--- src/rtl/spi_pkg.sv ---
// Shared types and helpers for the framed SPI slave.
// Mode encoding, frame width derivation and frame bit offsets.
package spi_pkg;

  typedef enum logic [1:0] {
    MODE0 = 2'd0,
    MODE1 = 2'd1,
    MODE2 = 2'd2,
    MODE3 = 2'd3
  } spi_mode_t;

  // Offsets counted from the frame MSB.
  localparam int WFLAG_OFS = 0;
  localparam int ADDR_OFS  = 1;

  function automatic int frame_width(
    input int aw,
    input int dw
  );
    return 1 + aw + dw;
  endfunction

  function automatic spi_mode_t mode_of(
    input bit cpol,
    input bit cpha
  );
    return spi_mode_t'({cpol, cpha});
  endfunction

  function automatic bit mode_cpol(
    input spi_mode_t m
  );
    return m[1];
  endfunction

  function automatic bit mode_cpha(
    input spi_mode_t m
  );
    return m[0];
  endfunction

endpackage

--- src/rtl/spi_slave_frame_if.sv ---
// Register-write bundle leaving the SPI slave.
// The slave drives it; the register file consumes it.
interface spi_slave_frame_if #(
  parameter int ADDR_WIDTH = 15,
  parameter int DATA_WIDTH = 16
);
  logic                  we;
  logic [ADDR_WIDTH-1:0] num;
  logic [DATA_WIDTH-1:0] val;
  logic                  err;

  modport master (
    output we,
    output num,
    output val,
    output err
  );

  modport slave (
    input we,
    input num,
    input val,
    input err
  );
endinterface

--- src/rtl/spi_pin_sync.sv ---
// Multi-flop pin synchroniser with rise/fall detect
// taken from the last two synchronised stages.
module spi_pin_sync #(
  parameter int STAGES = 2
) (
  input  logic clk,
  input  logic rst_n,
  input  logic d,
  output logic q,
  output logic rise,
  output logic fall
);

  logic [STAGES-1:0] sr;

  always_ff @(posedge clk or negedge rst_n) begin
    if (!rst_n) begin
      sr <= '0;
    end else begin
      sr <= {sr[STAGES-2:0], d};
    end
  end

  assign q    = sr[STAGES-1];
  assign rise = sr[STAGES-2] & ~sr[STAGES-1];
  assign fall = ~sr[STAGES-2] & sr[STAGES-1];

endmodule

--- src/rtl/spi_slave_frame.sv ---
// CS-framed SPI slave: all four modes, register-write
// pulses, frame error detection and sample transmit on MISO.
module spi_slave_frame
  import spi_pkg::*;
#(
  parameter int ADDR_WIDTH   = 15,
  parameter int DATA_WIDTH   = 16,
  parameter int SAMPLE_WIDTH = 16,
  parameter bit CPOL         = 1'b0,
  parameter bit CPHA         = 1'b0,
  parameter int SYNC_STAGES  = 2
) (
  input  logic                    i_Clock,
  input  logic                    i_Reset_n,
  input  logic                    i_SampleReady,
  input  logic [SAMPLE_WIDTH-1:0] i_Sample,
  output logic                    o_RegisterWriteEnable,
  output logic [ADDR_WIDTH-1:0]   o_RegisterWriteNumber,
  output logic [DATA_WIDTH-1:0]   o_RegisterWriteValue,
  output logic                    o_FrameError,
  input  logic                    i_SPI_SCK,
  input  logic                    i_SPI_CS_n,
  input  logic                    i_SPI_MOSI,
  output logic                    o_SPI_MISO
);

  localparam int FW = frame_width(ADDR_WIDTH, DATA_WIDTH);
  localparam int CW = $clog2(FW + 2);
  localparam spi_mode_t MODE = mode_of(CPOL, CPHA);
  localparam bit LEAD_FALL  = mode_cpol(MODE);
  localparam bit SAMP_TRAIL = mode_cpha(MODE);
  localparam int FLAG_IDX = FW - 1 - WFLAG_OFS;
  localparam int ADDR_MSB = FW - 1 - ADDR_OFS;
  localparam logic [CW-1:0] CNT_LAST = CW'(FW - 1);
  localparam logic [CW-1:0] CNT_FULL = CW'(FW);
  localparam logic [CW-1:0] CNT_SAT  = CW'(FW + 1);

  typedef logic [FW-1:0] frame_t;

  spi_slave_frame_if #(
    .ADDR_WIDTH(ADDR_WIDTH),
    .DATA_WIDTH(DATA_WIDTH)
  ) bus ();

  logic sck_q, sck_rise, sck_fall;
  logic cs_q, cs_rise, cs_fall;
  logic mosi_q, mosi_rise, mosi_fall;
  logic unused_pins;

  spi_pin_sync #(.STAGES(SYNC_STAGES)) u_sck (
    .clk  (i_Clock),
    .rst_n(i_Reset_n),
    .d    (i_SPI_SCK),
    .q    (sck_q),
    .rise (sck_rise),
    .fall (sck_fall)
  );

  spi_pin_sync #(.STAGES(SYNC_STAGES)) u_cs (
    .clk  (i_Clock),
    .rst_n(i_Reset_n),
    .d    (i_SPI_CS_n),
    .q    (cs_q),
    .rise (cs_rise),
    .fall (cs_fall)
  );

  spi_pin_sync #(.STAGES(SYNC_STAGES)) u_mosi (
    .clk  (i_Clock),
    .rst_n(i_Reset_n),
    .d    (i_SPI_MOSI),
    .q    (mosi_q),
    .rise (mosi_rise),
    .fall (mosi_fall)
  );

  assign unused_pins = ^{sck_q, mosi_rise, mosi_fall};

  logic                    armed;
  logic                    first;
  logic                    miso;
  logic [CW-1:0]           cnt;
  frame_t                  rx;
  frame_t                  tx;
  logic [SAMPLE_WIDTH-1:0] hold;

  logic lead, trail, samp, shft;
  logic active, start, stop;
  logic [SAMPLE_WIDTH-1:0] hold_next;
  frame_t tx_load, rx_next;

  assign lead  = LEAD_FALL ? sck_fall : sck_rise;
  assign trail = LEAD_FALL ? sck_rise : sck_fall;
  assign samp  = SAMP_TRAIL ? trail : lead;
  assign shft  = SAMP_TRAIL ? lead : trail;

  assign active = armed & ~cs_q;
  assign start  = armed & cs_fall;
  assign stop   = armed & cs_rise;

  assign hold_next = i_SampleReady ? i_Sample : hold;
  assign tx_load   = frame_t'(hold_next) << (FW - SAMPLE_WIDTH);
  assign rx_next   = {rx[FW-2:0], mosi_q};

  always_ff @(posedge i_Clock or negedge i_Reset_n) begin
    if (!i_Reset_n) begin
      armed   <= 1'b0;
      first   <= 1'b0;
      miso    <= 1'b0;
      cnt     <= '0;
      rx      <= '0;
      tx      <= '0;
      hold    <= '0;
      bus.we  <= 1'b0;
      bus.num <= '0;
      bus.val <= '0;
      bus.err <= 1'b0;
    end else begin
      bus.we  <= 1'b0;
      bus.err <= 1'b0;
      hold    <= hold_next;
      if (cs_q) armed <= 1'b1;
      if (start) begin
        cnt   <= '0;
        tx    <= tx_load;
        first <= 1'b1;
        if (!SAMP_TRAIL) miso <= tx_load[FW-1];
      end else if (stop) begin
        miso <= 1'b0;
        if (cnt != CNT_FULL) bus.err <= 1'b1;
      end else if (active) begin
        if (samp) begin
          rx <= rx_next;
          if (cnt != CNT_SAT) cnt <= cnt + 1'b1;
          if (cnt == CNT_LAST && rx_next[FLAG_IDX]) begin
            bus.we  <= 1'b1;
            bus.num <= rx_next[ADDR_MSB -: ADDR_WIDTH];
            bus.val <= rx_next[DATA_WIDTH-1:0];
          end
        end
        // CPHA=1: first leading edge only presents the MSB
        if (shft) begin
          if (SAMP_TRAIL && first) begin
            miso  <= tx[FW-1];
            first <= 1'b0;
          end else begin
            tx   <= {tx[FW-2:0], 1'b0};
            miso <= tx[FW-2];
          end
        end
      end
    end
  end

  assign o_RegisterWriteEnable = bus.we;
  assign o_RegisterWriteNumber = bus.num;
  assign o_RegisterWriteValue  = bus.val;
  assign o_FrameError          = bus.err;
  assign o_SPI_MISO            = miso;

endmodule

--- config.mk ---
export PLATFORM = ihp-sg13g2
export DESIGN_NAME = spi_slave_frame
export DESIGN_NICKNAME = d
export VERILOG_FILES = /design/src/rtl/spi_pkg.sv /design/src/rtl/spi_slave_frame_if.sv /design/src/rtl/spi_pin_sync.sv /design/src/rtl/spi_slave_frame.sv
export SDC_FILE = /design/constraint.sdc
export NUM_CORES = 1
export LEC_CHECK = 0
export BUFFER_PORTS_ARGS = -buffer_cell sg13g2_buf_2
export CAP_MARGIN = 30
export CORE_ASPECT_RATIO = 0.8
export CORE_UTILIZATION = 61
export DETAILED_ROUTE_END_ITERATION = 10
export PLACE_DENSITY = 0.95
export SYNTH_ARGS = -nofsm -noshare
export SYNTH_HDL_FRONTEND = slang
export SYNTH_HIERARCHICAL = 1
export SYNTH_SLANG_ARGS = --single-unit
--- constraint.sdc ---
create_clock -name i_Clock -period 3.7 [get_ports i_Clock]
set_input_delay 0.37 -clock i_Clock [delete_from_list [all_inputs] [get_ports i_Clock]]
set_output_delay 0.37 -clock i_Clock [all_outputs]
set_load 0.005 [all_outputs]
==> results.yml, run 1 <==
outcome:
  status: "finished, violations left"
  violations: "max-fanout violations"
grt:
  grt_max_degree: 17
  gr-total-overflow: 0
  grt_use_total_pct: 6.99
  grt_pass1_vias: 2574
  use_metal4_pct: 0
  gr-usage-metal2_pct: 18.5
  use_metal3_pct: 10.3
  antenna_found_initial: 0
  grt_pass1_wl_mm: 17.5
  top_usage_layer: "Metal2"
worst_setup_path:
  crit_top_cell: "buf_1"
  r2r_cells: 7
  start_kind: "register"
  r2r_setup_slack_ns: 1.65
  critPathCaptureType: "register"
  cp_max_fo: 8
  r2r-end: "o_RegisterWriteNumber[13]"
  crit_end: "o_RegisterWriteNumber[13]"
  worstPathRequired_ns: 3.92
  cp_slowest_cell: "nand4_1"
  r2r_start: "u_sck/sr[0]"
  crit_path_max_incr_delay_ns: 0.47
  cp_cell_sequence: "nor2b_1 > nand3b_1 > nor3_2 > nand4_1 > buf_1 > buf_1 > mux2_1"
  crit_type: "reg -> reg"
  crit_cells: 7
  path_buf_inv: 2
  cp-startpoint: "u_sck/sr[0]"
  worst_path_dominant_cell_family: "simple AND/OR/NAND/NOR gates"
  crit_arrival_ns: 2.27
timing:
  whs_ns: 0.115
  setup_slack_ns: 1.65
  rsz0062_at_grt: "no"
  period_needed_ns: 2.05
  fanout_violations: 1
  timing.final.crit_share_pct: 55.3
  hold_viol: 0
  fmax_ghz: 0.489
  tns_ns: 0
  skew_ns: 0.00392
  worst_slew_pin_slew_ns: 0.513
  maxSlewHeadroom_pct: 79.5
  setup_viol: 0
  slew_violations: 0
flow_run:
  max_cap_violations: 0
power:
  swShare_pct: 14.2
  leakage_nw: 292
  totalPowerFinal_mw: 2.53
  p_sw_mw: 0.360
  vdd_ir_drop_max_uv: 3150
  pwr-share-seq_pct: 70.4
  power_frac_clock_pct: 23.2
  internal_power_mw: 2.17
  p_per_area_nw_per_um2: 284
  comb_power_share_pct: 6.4
floorplan:
  die_area_um2: 22200
  initial_core_util_pct: 63.4
  ios: 56
  die_h_um: 137
  taps: 0
  fp.coreArea_um2: 12500
  num_rows: 26
  fp.dieW_um: 162
finish:
  finish.utilization_pct: 71.5
  fin_nets: 394
  finalNonFillerCells: 373
  final_common_cell: "dfrbpq_1"
  fillCellCount: 468
  synthToLayoutAreaGrowth_pct: 12.8
  drive_gt1_share_pct: 19.6
  diodes: 0
  fin_area_um2: 8910
  final_cell_mix: "dfrbpq_1 (109), mux2_1 (108), buf_2 (55)"
yosys:
  netlist_instances: 281
  avgSynthCellArea_um2: 28.1
  syn_area_um2: 7900
  yosysWarnings: 6
  synth_nets: 303
clocking:
  cts_tree: "built"
  holdBufCountCts: 0
  ctsResizeCount: 0
  cts_buffers: 17
  cts_setup_buffers: 0
  clk_latency_ns: 0.34
  cts.clk_slew.worst_paths_ns: 0.04
  clk_path_buf_depth: 2
  ctsRootBufferMaster: "buf_4"
  cts.sinks: 109
  htree_levels: 4
detailed_routing:
  ant_nets: 0
  drt_first_pass_iters: 4
  vias: 2380
  via_per_inst: 6.38
  totalWireLength_mm: 11.0
  drc_errors: 0
  wl_per_cell_um: 29.5
  first_iter_violations: 87
placed_design:
  portBuffers: 55
  place_inst: 353
  dp_hpwl_mm: 8.50
  dpl-instance-area_um2: 8500
  gp_congestion: 0.458
  pre_cts_slack_ns: 1.62
worst_hold_path:
  hold_class: "in -> reg"
-- worst min-delay path by stage --
stage,start,end,slack [ns],depth (start not counted)
final,i_SPI_MOSI,u_mosi/sr[0],0.12,1
after global routing,i_SPI_MOSI,u_mosi/sr[0],0.08,1
after CTS,i_SPI_MOSI,u_mosi/sr[0],0.1,1
after detailed placement,u_mosi/sr[0],u_mosi/sr[1],0.19,0
after global placement,u_mosi/sr[0],u_mosi/sr[1],0.19,0
after floorplan,u_mosi/sr[0],u_mosi/sr[1],0.18,0
-- state kept, by name (all words and copies together) (netlist names) --
register / flops
rx: 31
armed: 1
u_mosi/sr: 2
tx: 15
hold: 16
u_cs/sr: 2
cnt: 6
o_SPI_MISO: 1
o_RegisterWriteNumber: 15
o_RegisterWriteValue: 16
o_FrameError: 1
o_RegisterWriteEnable: 1
u_sck/sr: 2
-- layer usage --
layer   routed length, um  share of wire, %  up-vias
Metal1                  -                 -     1265
Metal2               6400                58     1099
Metal5                  0                 0        -
Metal4                 63              0.57        0
Metal3               4550                41       16
-- cell type report --
cell class / instances / area [um2] / area share, %
Inverter: 2 / 10.9 / 0.122
Clock buffer: 17 / 392 / 4.40
Multi-Input combinational cell: 154 / 2410 / 27.1
Timing Repair Buffer: 88 / 738 / 8.29
Sequential cell: 109 / 5340 / 59.9
Clock inverter: 3 / 16.3 / 0.183
-- power groups by stage --
stage,clock [mW],sequential [mW],combinational (mW)
2_1_floorplan,0,1.78,0.117
3_5_place_dp,0,1.80,0.159
3_3_place_gp,0,1.79,0.153
4_1_cts,0.598,1.78,0.162
5_1_grt,0.641,1.79,0.176
6_report,0.588,1.78,0.161
No activity file was read; power rests on OpenSTA's default activity.
==> run 2: changes to the inputs <==
Settings changed: CORE_UTILIZATION 61 to 56, PLACE_DENSITY 0.95 to 0.92.
Clock period 3.7 ns to 1.9 ns, I/O delays scaled along.
==> run 2 against run 1 <==
Compared with the run above: the run still ends with max-fanout violations unresolved; die area is 6.8% higher; sequential share of layout area is 0.50 points lower; maximum frequency is 25% higher; register-to-register slack worse by 1.4 ns; worst hold slack worse by 0.056 ns; combinational power is 99% higher; sequential cell count stayed put; global-route usage is 0.36 points lower; worst setup slack worse by 1.4 ns; non-clock buffer count is 5 higher; wire length hardly changed; sequential power is 94% higher.
==> results.yml, run 2 (synthesis gave the netlist of run 1 again) <==
worst_setup_path:
  start_kind: "register"
  r2r-end: "rx[22]"
  r2r_cells: 6
  crit_type: "reg -> reg"
  crit_arrival_ns: 1.86
  r2r_start: "u_sck/sr[0]"
  cp_max_fo: 8
  worstPathRequired_ns: 2.12
  critPathCaptureType: "register"
  r2r_setup_slack_ns: 0.26
floorplan:
  die_area_um2: 23700
  num_rows: 27
  ios: 56
  die_h_um: 141
  taps: 0
  fp.dieW_um: 168
  fp.coreArea_um2: 13500
  initial_core_util_pct: 58.4
finish:
  final_cell_mix: "dfrbpq_1 (109), mux2_1 (108), buf_2 (61)"
  synthToLayoutAreaGrowth_pct: 13.7
  fin_area_um2: 8980
  largest_reg_flops: 31
  diodes: 0
  fillCellCount: 574
  regMostFlops: "rx"
  drive_gt1_share_pct: 20.9
  fin_nets: 399
  final_common_cell: "dfrbpq_1"
placed_design:
  dp_hpwl_mm: 8.23
  portBuffers: 55
  gp_congestion: 0.469
  dpl-instance-area_um2: 8530
worst_hold_path:
  hold_start: "i_Sample[4]"
  hold_end: "hold[4]"
  hold_class: "in -> reg"
  hold_depth: 2
detailed_routing:
  via_per_inst: 6.29
  totalWireLength_mm: 11.0
  ant_nets: 0
  vias: 2377
  drt_first_pass_iters: 4
  drc_errors: 0
  wl_per_cell_um: 29.1
  first_iter_violations: 116
clocking:
  ctsResizeCount: 0
  ctsRootBufferMaster: "buf_4"
  cts_tree: "built"
  cts_buffers: 17
  cts.clk_slew.worst_paths_ns: 0.04
  clk_latency_ns: 0.34
  clk_path_buf_depth: 2
  cts.sinks: 109
  htree_levels: 4
grt:
  grt_max_degree: 17
  grt_use_total_pct: 6.63
  grt_pass1_wl_mm: 17.8
  gr-total-overflow: 0
  antenna_found_initial: 0
  grt_pass1_vias: 2709
power:
  totalPowerFinal_mw: 4.93
  p_per_area_nw_per_um2: 549
  vdd_ir_drop_max_uv: 4230
  leakage_nw: 350
timing:
  hold_viol: 0
  period_needed_ns: 1.64
  tns_ns: 0
  setup_viol: 0
  rsz0062_at_grt: "no"
  timing.final.crit_share_pct: 86.1
  maxSlewHeadroom_pct: 85.1
  fanout_violations: 1
  slew_violations: 0
  whs_ns: 0.0589
  skew_ns: 0.00357
  worst_slew_pin_slew_ns: 0.375
  fmax_ghz: 0.611
outcome:
  violations: "max-fanout violations"
  status: "finished, violations left"
flow_run:
  max_cap_violations: 0
## run 2: cell types whose count changed in the layout (fill, tap and decap cells not counted), sizes merged
| cell | previous run | this run |
|---|---|---|
| dlygate4sd3 | 0 | 3 |
| buf | 105 | 107 |
## run 2: how the worst max path moves through the flow
stage / from / end / cells after the start / slack [ns]
after detailed placement: u_sck/sr[0] / rx[23] / 6 / 0.27
after global placement: u_sck/sr[0] / rx[21] / 6 / 0.40
after floorplan: u_cs/sr[1] / tx[19] / 6 / 0.63
final: u_sck/sr[0] / rx[22] / 6 / 0.26
after CTS: u_sck/sr[0] / rx[23] / 6 / 0.26
after global routing: u_sck/sr[0] / rx[4] / 6 / 0.1
## run 2: stage by stage
step	cells	utilization, %	setup WS, ns
detailed placement	355	63.1	0.271
global placement	355	63.1	0.397
finish	378	66.5	0.263
CTS	378	66.5	0.258
global route	378	66.5	0.0989
floorplan	281	-	0.626
## run 2: layout make-up
class	instances	area, um2	share of cell area, %
Timing Repair Buffer	93	813	9.05
Inverter	2	10.9	0.121
Clock buffer	17	392	4.36
Sequential cell	109	5340	59.4
Multi-Input combinational cell	154	2410	26.9
Clock inverter	3	16.3	0.182
## run 2: repair_timing
action                                  CTS  global route
endpoints found under the hold margin     3             0
setup buffers                             0             0
endpoints found under the setup margin    0             0
hold buffers                              3             0
## run 2: layer usage
layer   global-route usage (%)  share of wire [%]  routed length, um  vias to the layer above
Metal5                       0                  0                  0                        -
Metal4                       0               0.66                 73                        0
Metal3                    10.3                 43               4760                       19
Metal2                    17.1                 56               6180                     1088
Metal1                       -                  -                  -                     1270
## run 2: report_power, final
group          switching [mW]  internal [mW]
sequential             0.0799           3.38
combinational           0.116          0.204
clock                   0.511          0.640
total                   0.707           4.23
## run 2: worst max-delay path, stage by stage, from the launching register on
cell and delay [ns]:
dfrbpq_1 0.20, nor2b_1 0.11, nand3b_1 0.23, nor3_2 0.26, buf_1 0.27, buf_1 0.25, mux2_1 0.21
==> run 3: changes to the inputs <==
Settings changed: PLACE_DENSITY 0.92 to 0.81.
==> run 3 against run 2 <==
Compared with the run above: the flow still finishes with violations (max-fanout violations); clock-buffer cell count is the same; first-iteration DRC count fell by 22%; non-clock buffer count increased by 2; worst setup slack improved by 0.025 ns; sequential power about the same; register-to-register slack improved by 0.03 ns.
==> results.yml, run 3 (synthesis gave the netlist of run 1 again) <==
outcome:
  violations: "max-fanout violations"
  status: "finished, violations left"
worst_setup_path:
  start_kind: "register"
  crit_type: "reg -> reg"
  r2r_start: "u_sck/sr[0]"
  r2r_setup_slack_ns: 0.29
  worstPathRequired_ns: 2.12
  crit_arrival_ns: 1.83
  r2r-end: "o_RegisterWriteValue[14]"
  critPathCaptureType: "register"
  r2r_cells: 7
  cp_max_fo: 7
clocking:
  ctsResizeCount: 0
  cts_setup_buffers: 0
  clk_latency_ns: 0.33
  cts_buffers: 17
  clk_path_buf_depth: 2
  cts.sinks: 109
  holdBufCountCts: 3
  ctsRootBufferMaster: "buf_4"
  htree_levels: 4
  cts.clk_slew.worst_paths_ns: 0.04
  cts_tree: "built"
detailed_routing:
  vias: 2350
  totalWireLength_mm: 10.4
  wl_per_cell_um: 27.3
  ant_nets: 0
  wl_metal4_um: 35
  drt_first_pass_iters: 4
  routed.top_layer: "Metal4"
  via_per_inst: 6.18
  first_iter_violations: 90
  drc_errors: 0
  dr_wl_metal3_mm: 4.42
  wl_metal2_mm: 5.92
finish:
  final_cell_mix: "dfrbpq_1 (109), mux2_1 (108), buf_2 (57)"
  largest_reg_flops: 31
  synthToLayoutAreaGrowth_pct: 14.1
  seqCellArea_um2: 5340
  drive_gt1_share_pct: 20.3
  fin_area_um2: 9020
  final_common_cell: "dfrbpq_1"
  fillCellCount: 571
  multi_input_area_um2: 2410
  regMostFlops: "rx"
  fin_nets: 401
  diodes: 0
  finalNonFillerCells: 380
power:
  pwr-share-seq_pct: 70.3
  power_frac_clock_pct: 23.1
  totalPowerFinal_mw: 4.92
  swShare_pct: 14.1
  leakage_nw: 349
  internal_power_mw: 4.23
  p_per_area_nw_per_um2: 546
  comb_power_share_pct: 6.5
  vdd_ir_drop_max_uv: 3000
  p_sw_mw: 0.692
timing:
  slew_violations: 0
  skew_ns: 0.00569
  rsz0062_at_grt: "no"
  maxSlewHeadroom_pct: 77.2
  worst_slew_pin_slew_ns: 0.572
  setup_viol: 0
  hold_viol: 0
  fmax_ghz: 0.621
  period_needed_ns: 1.61
  tns_ns: 0
  whs_ns: 0.0645
  timing.final.crit_share_pct: 84.8
  fanout_violations: 1
floorplan:
  fp.coreArea_um2: 13500
  ios: 56
  initial_core_util_pct: 58.4
  die_h_um: 141
  fp.dieW_um: 168
  num_rows: 27
  taps: 0
  die_area_um2: 23700
grt:
  gr-total-overflow: 0
  grt_pass1_vias: 2733
  grt_use_total_pct: 6.25
  grt_max_degree: 17
  grt_pass1_wl_mm: 16.9
  antenna_found_initial: 0
placed_design:
  gp_congestion: 0.470
  dp_hpwl_mm: 7.92
  dpl-instance-area_um2: 8560
  place_inst: 357
  portBuffers: 55
worst_hold_path:
  hold_start: "i_Sample[5]"
  hold_end: "hold[5]"
  hold_depth: 2
  hold_class: "in -> reg"
flow_run:
  max_cap_violations: 0
-- run 3: power groups by stage --
stage | registers [mW] | clock network (mW) | logic [mW]
global route | 3.48 | 1.25 | 0.352
finish | 3.46 | 1.14 | 0.321
CTS | 3.46 | 1.16 | 0.326
global placement | 3.49 | 0 | 0.307
detailed placement | 3.49 | 0 | 0.317
floorplan | 3.47 | 0 | 0.228
-- run 3: per-stage QoR --
step	worst slack [ns]	utilization, %
after floorplan	0.626	-
after global placement	0.385	63.3
after detailed placement	0.317	63.3
after CTS	0.300	66.7
after global routing	0.178	66.7
final	0.289	66.7
-- run 3: worst max path at each step --
stage	startpoint	endpoint
after detailed placement	u_sck/sr[0]	o_RegisterWriteValue[14]
after CTS	u_sck/sr[0]	o_RegisterWriteValue[14]
final	u_sck/sr[0]	o_RegisterWriteValue[14]
after global placement	u_sck/sr[0]	o_RegisterWriteValue[13]
after floorplan	u_cs/sr[1]	tx[19]
after global routing	u_sck/sr[0]	o_RegisterWriteValue[14]
-- run 3: worst max-delay path, cell delays in order, from the launching register on --
cell and delay (ns):
dfrbpq_1 0.20, nor2b_1 0.10, nand3b_1 0.22, nor3_2 0.18, nand4_1 0.34, buf_4 0.19
buf_2 0.12, mux2_1 0.14
-- run 3: layer usage --
metal | vias to the layer above | GRT usage, %
Metal2 | 1061 | 15.8
Metal3 | 12 | 9.96
Metal5 | - | 0
Metal1 | 1277 | -
Metal4 | 0 | 0
-- run 3: layout make-up --
cell class                 count  share of cell area, %
clock buffer                  17                   4.35
clock inverter                 3                  0.181
inverter                       2                  0.121
multi-input combinational    154                   26.8
sequential                   109                   59.2
timing repair buffer          95                   9.36
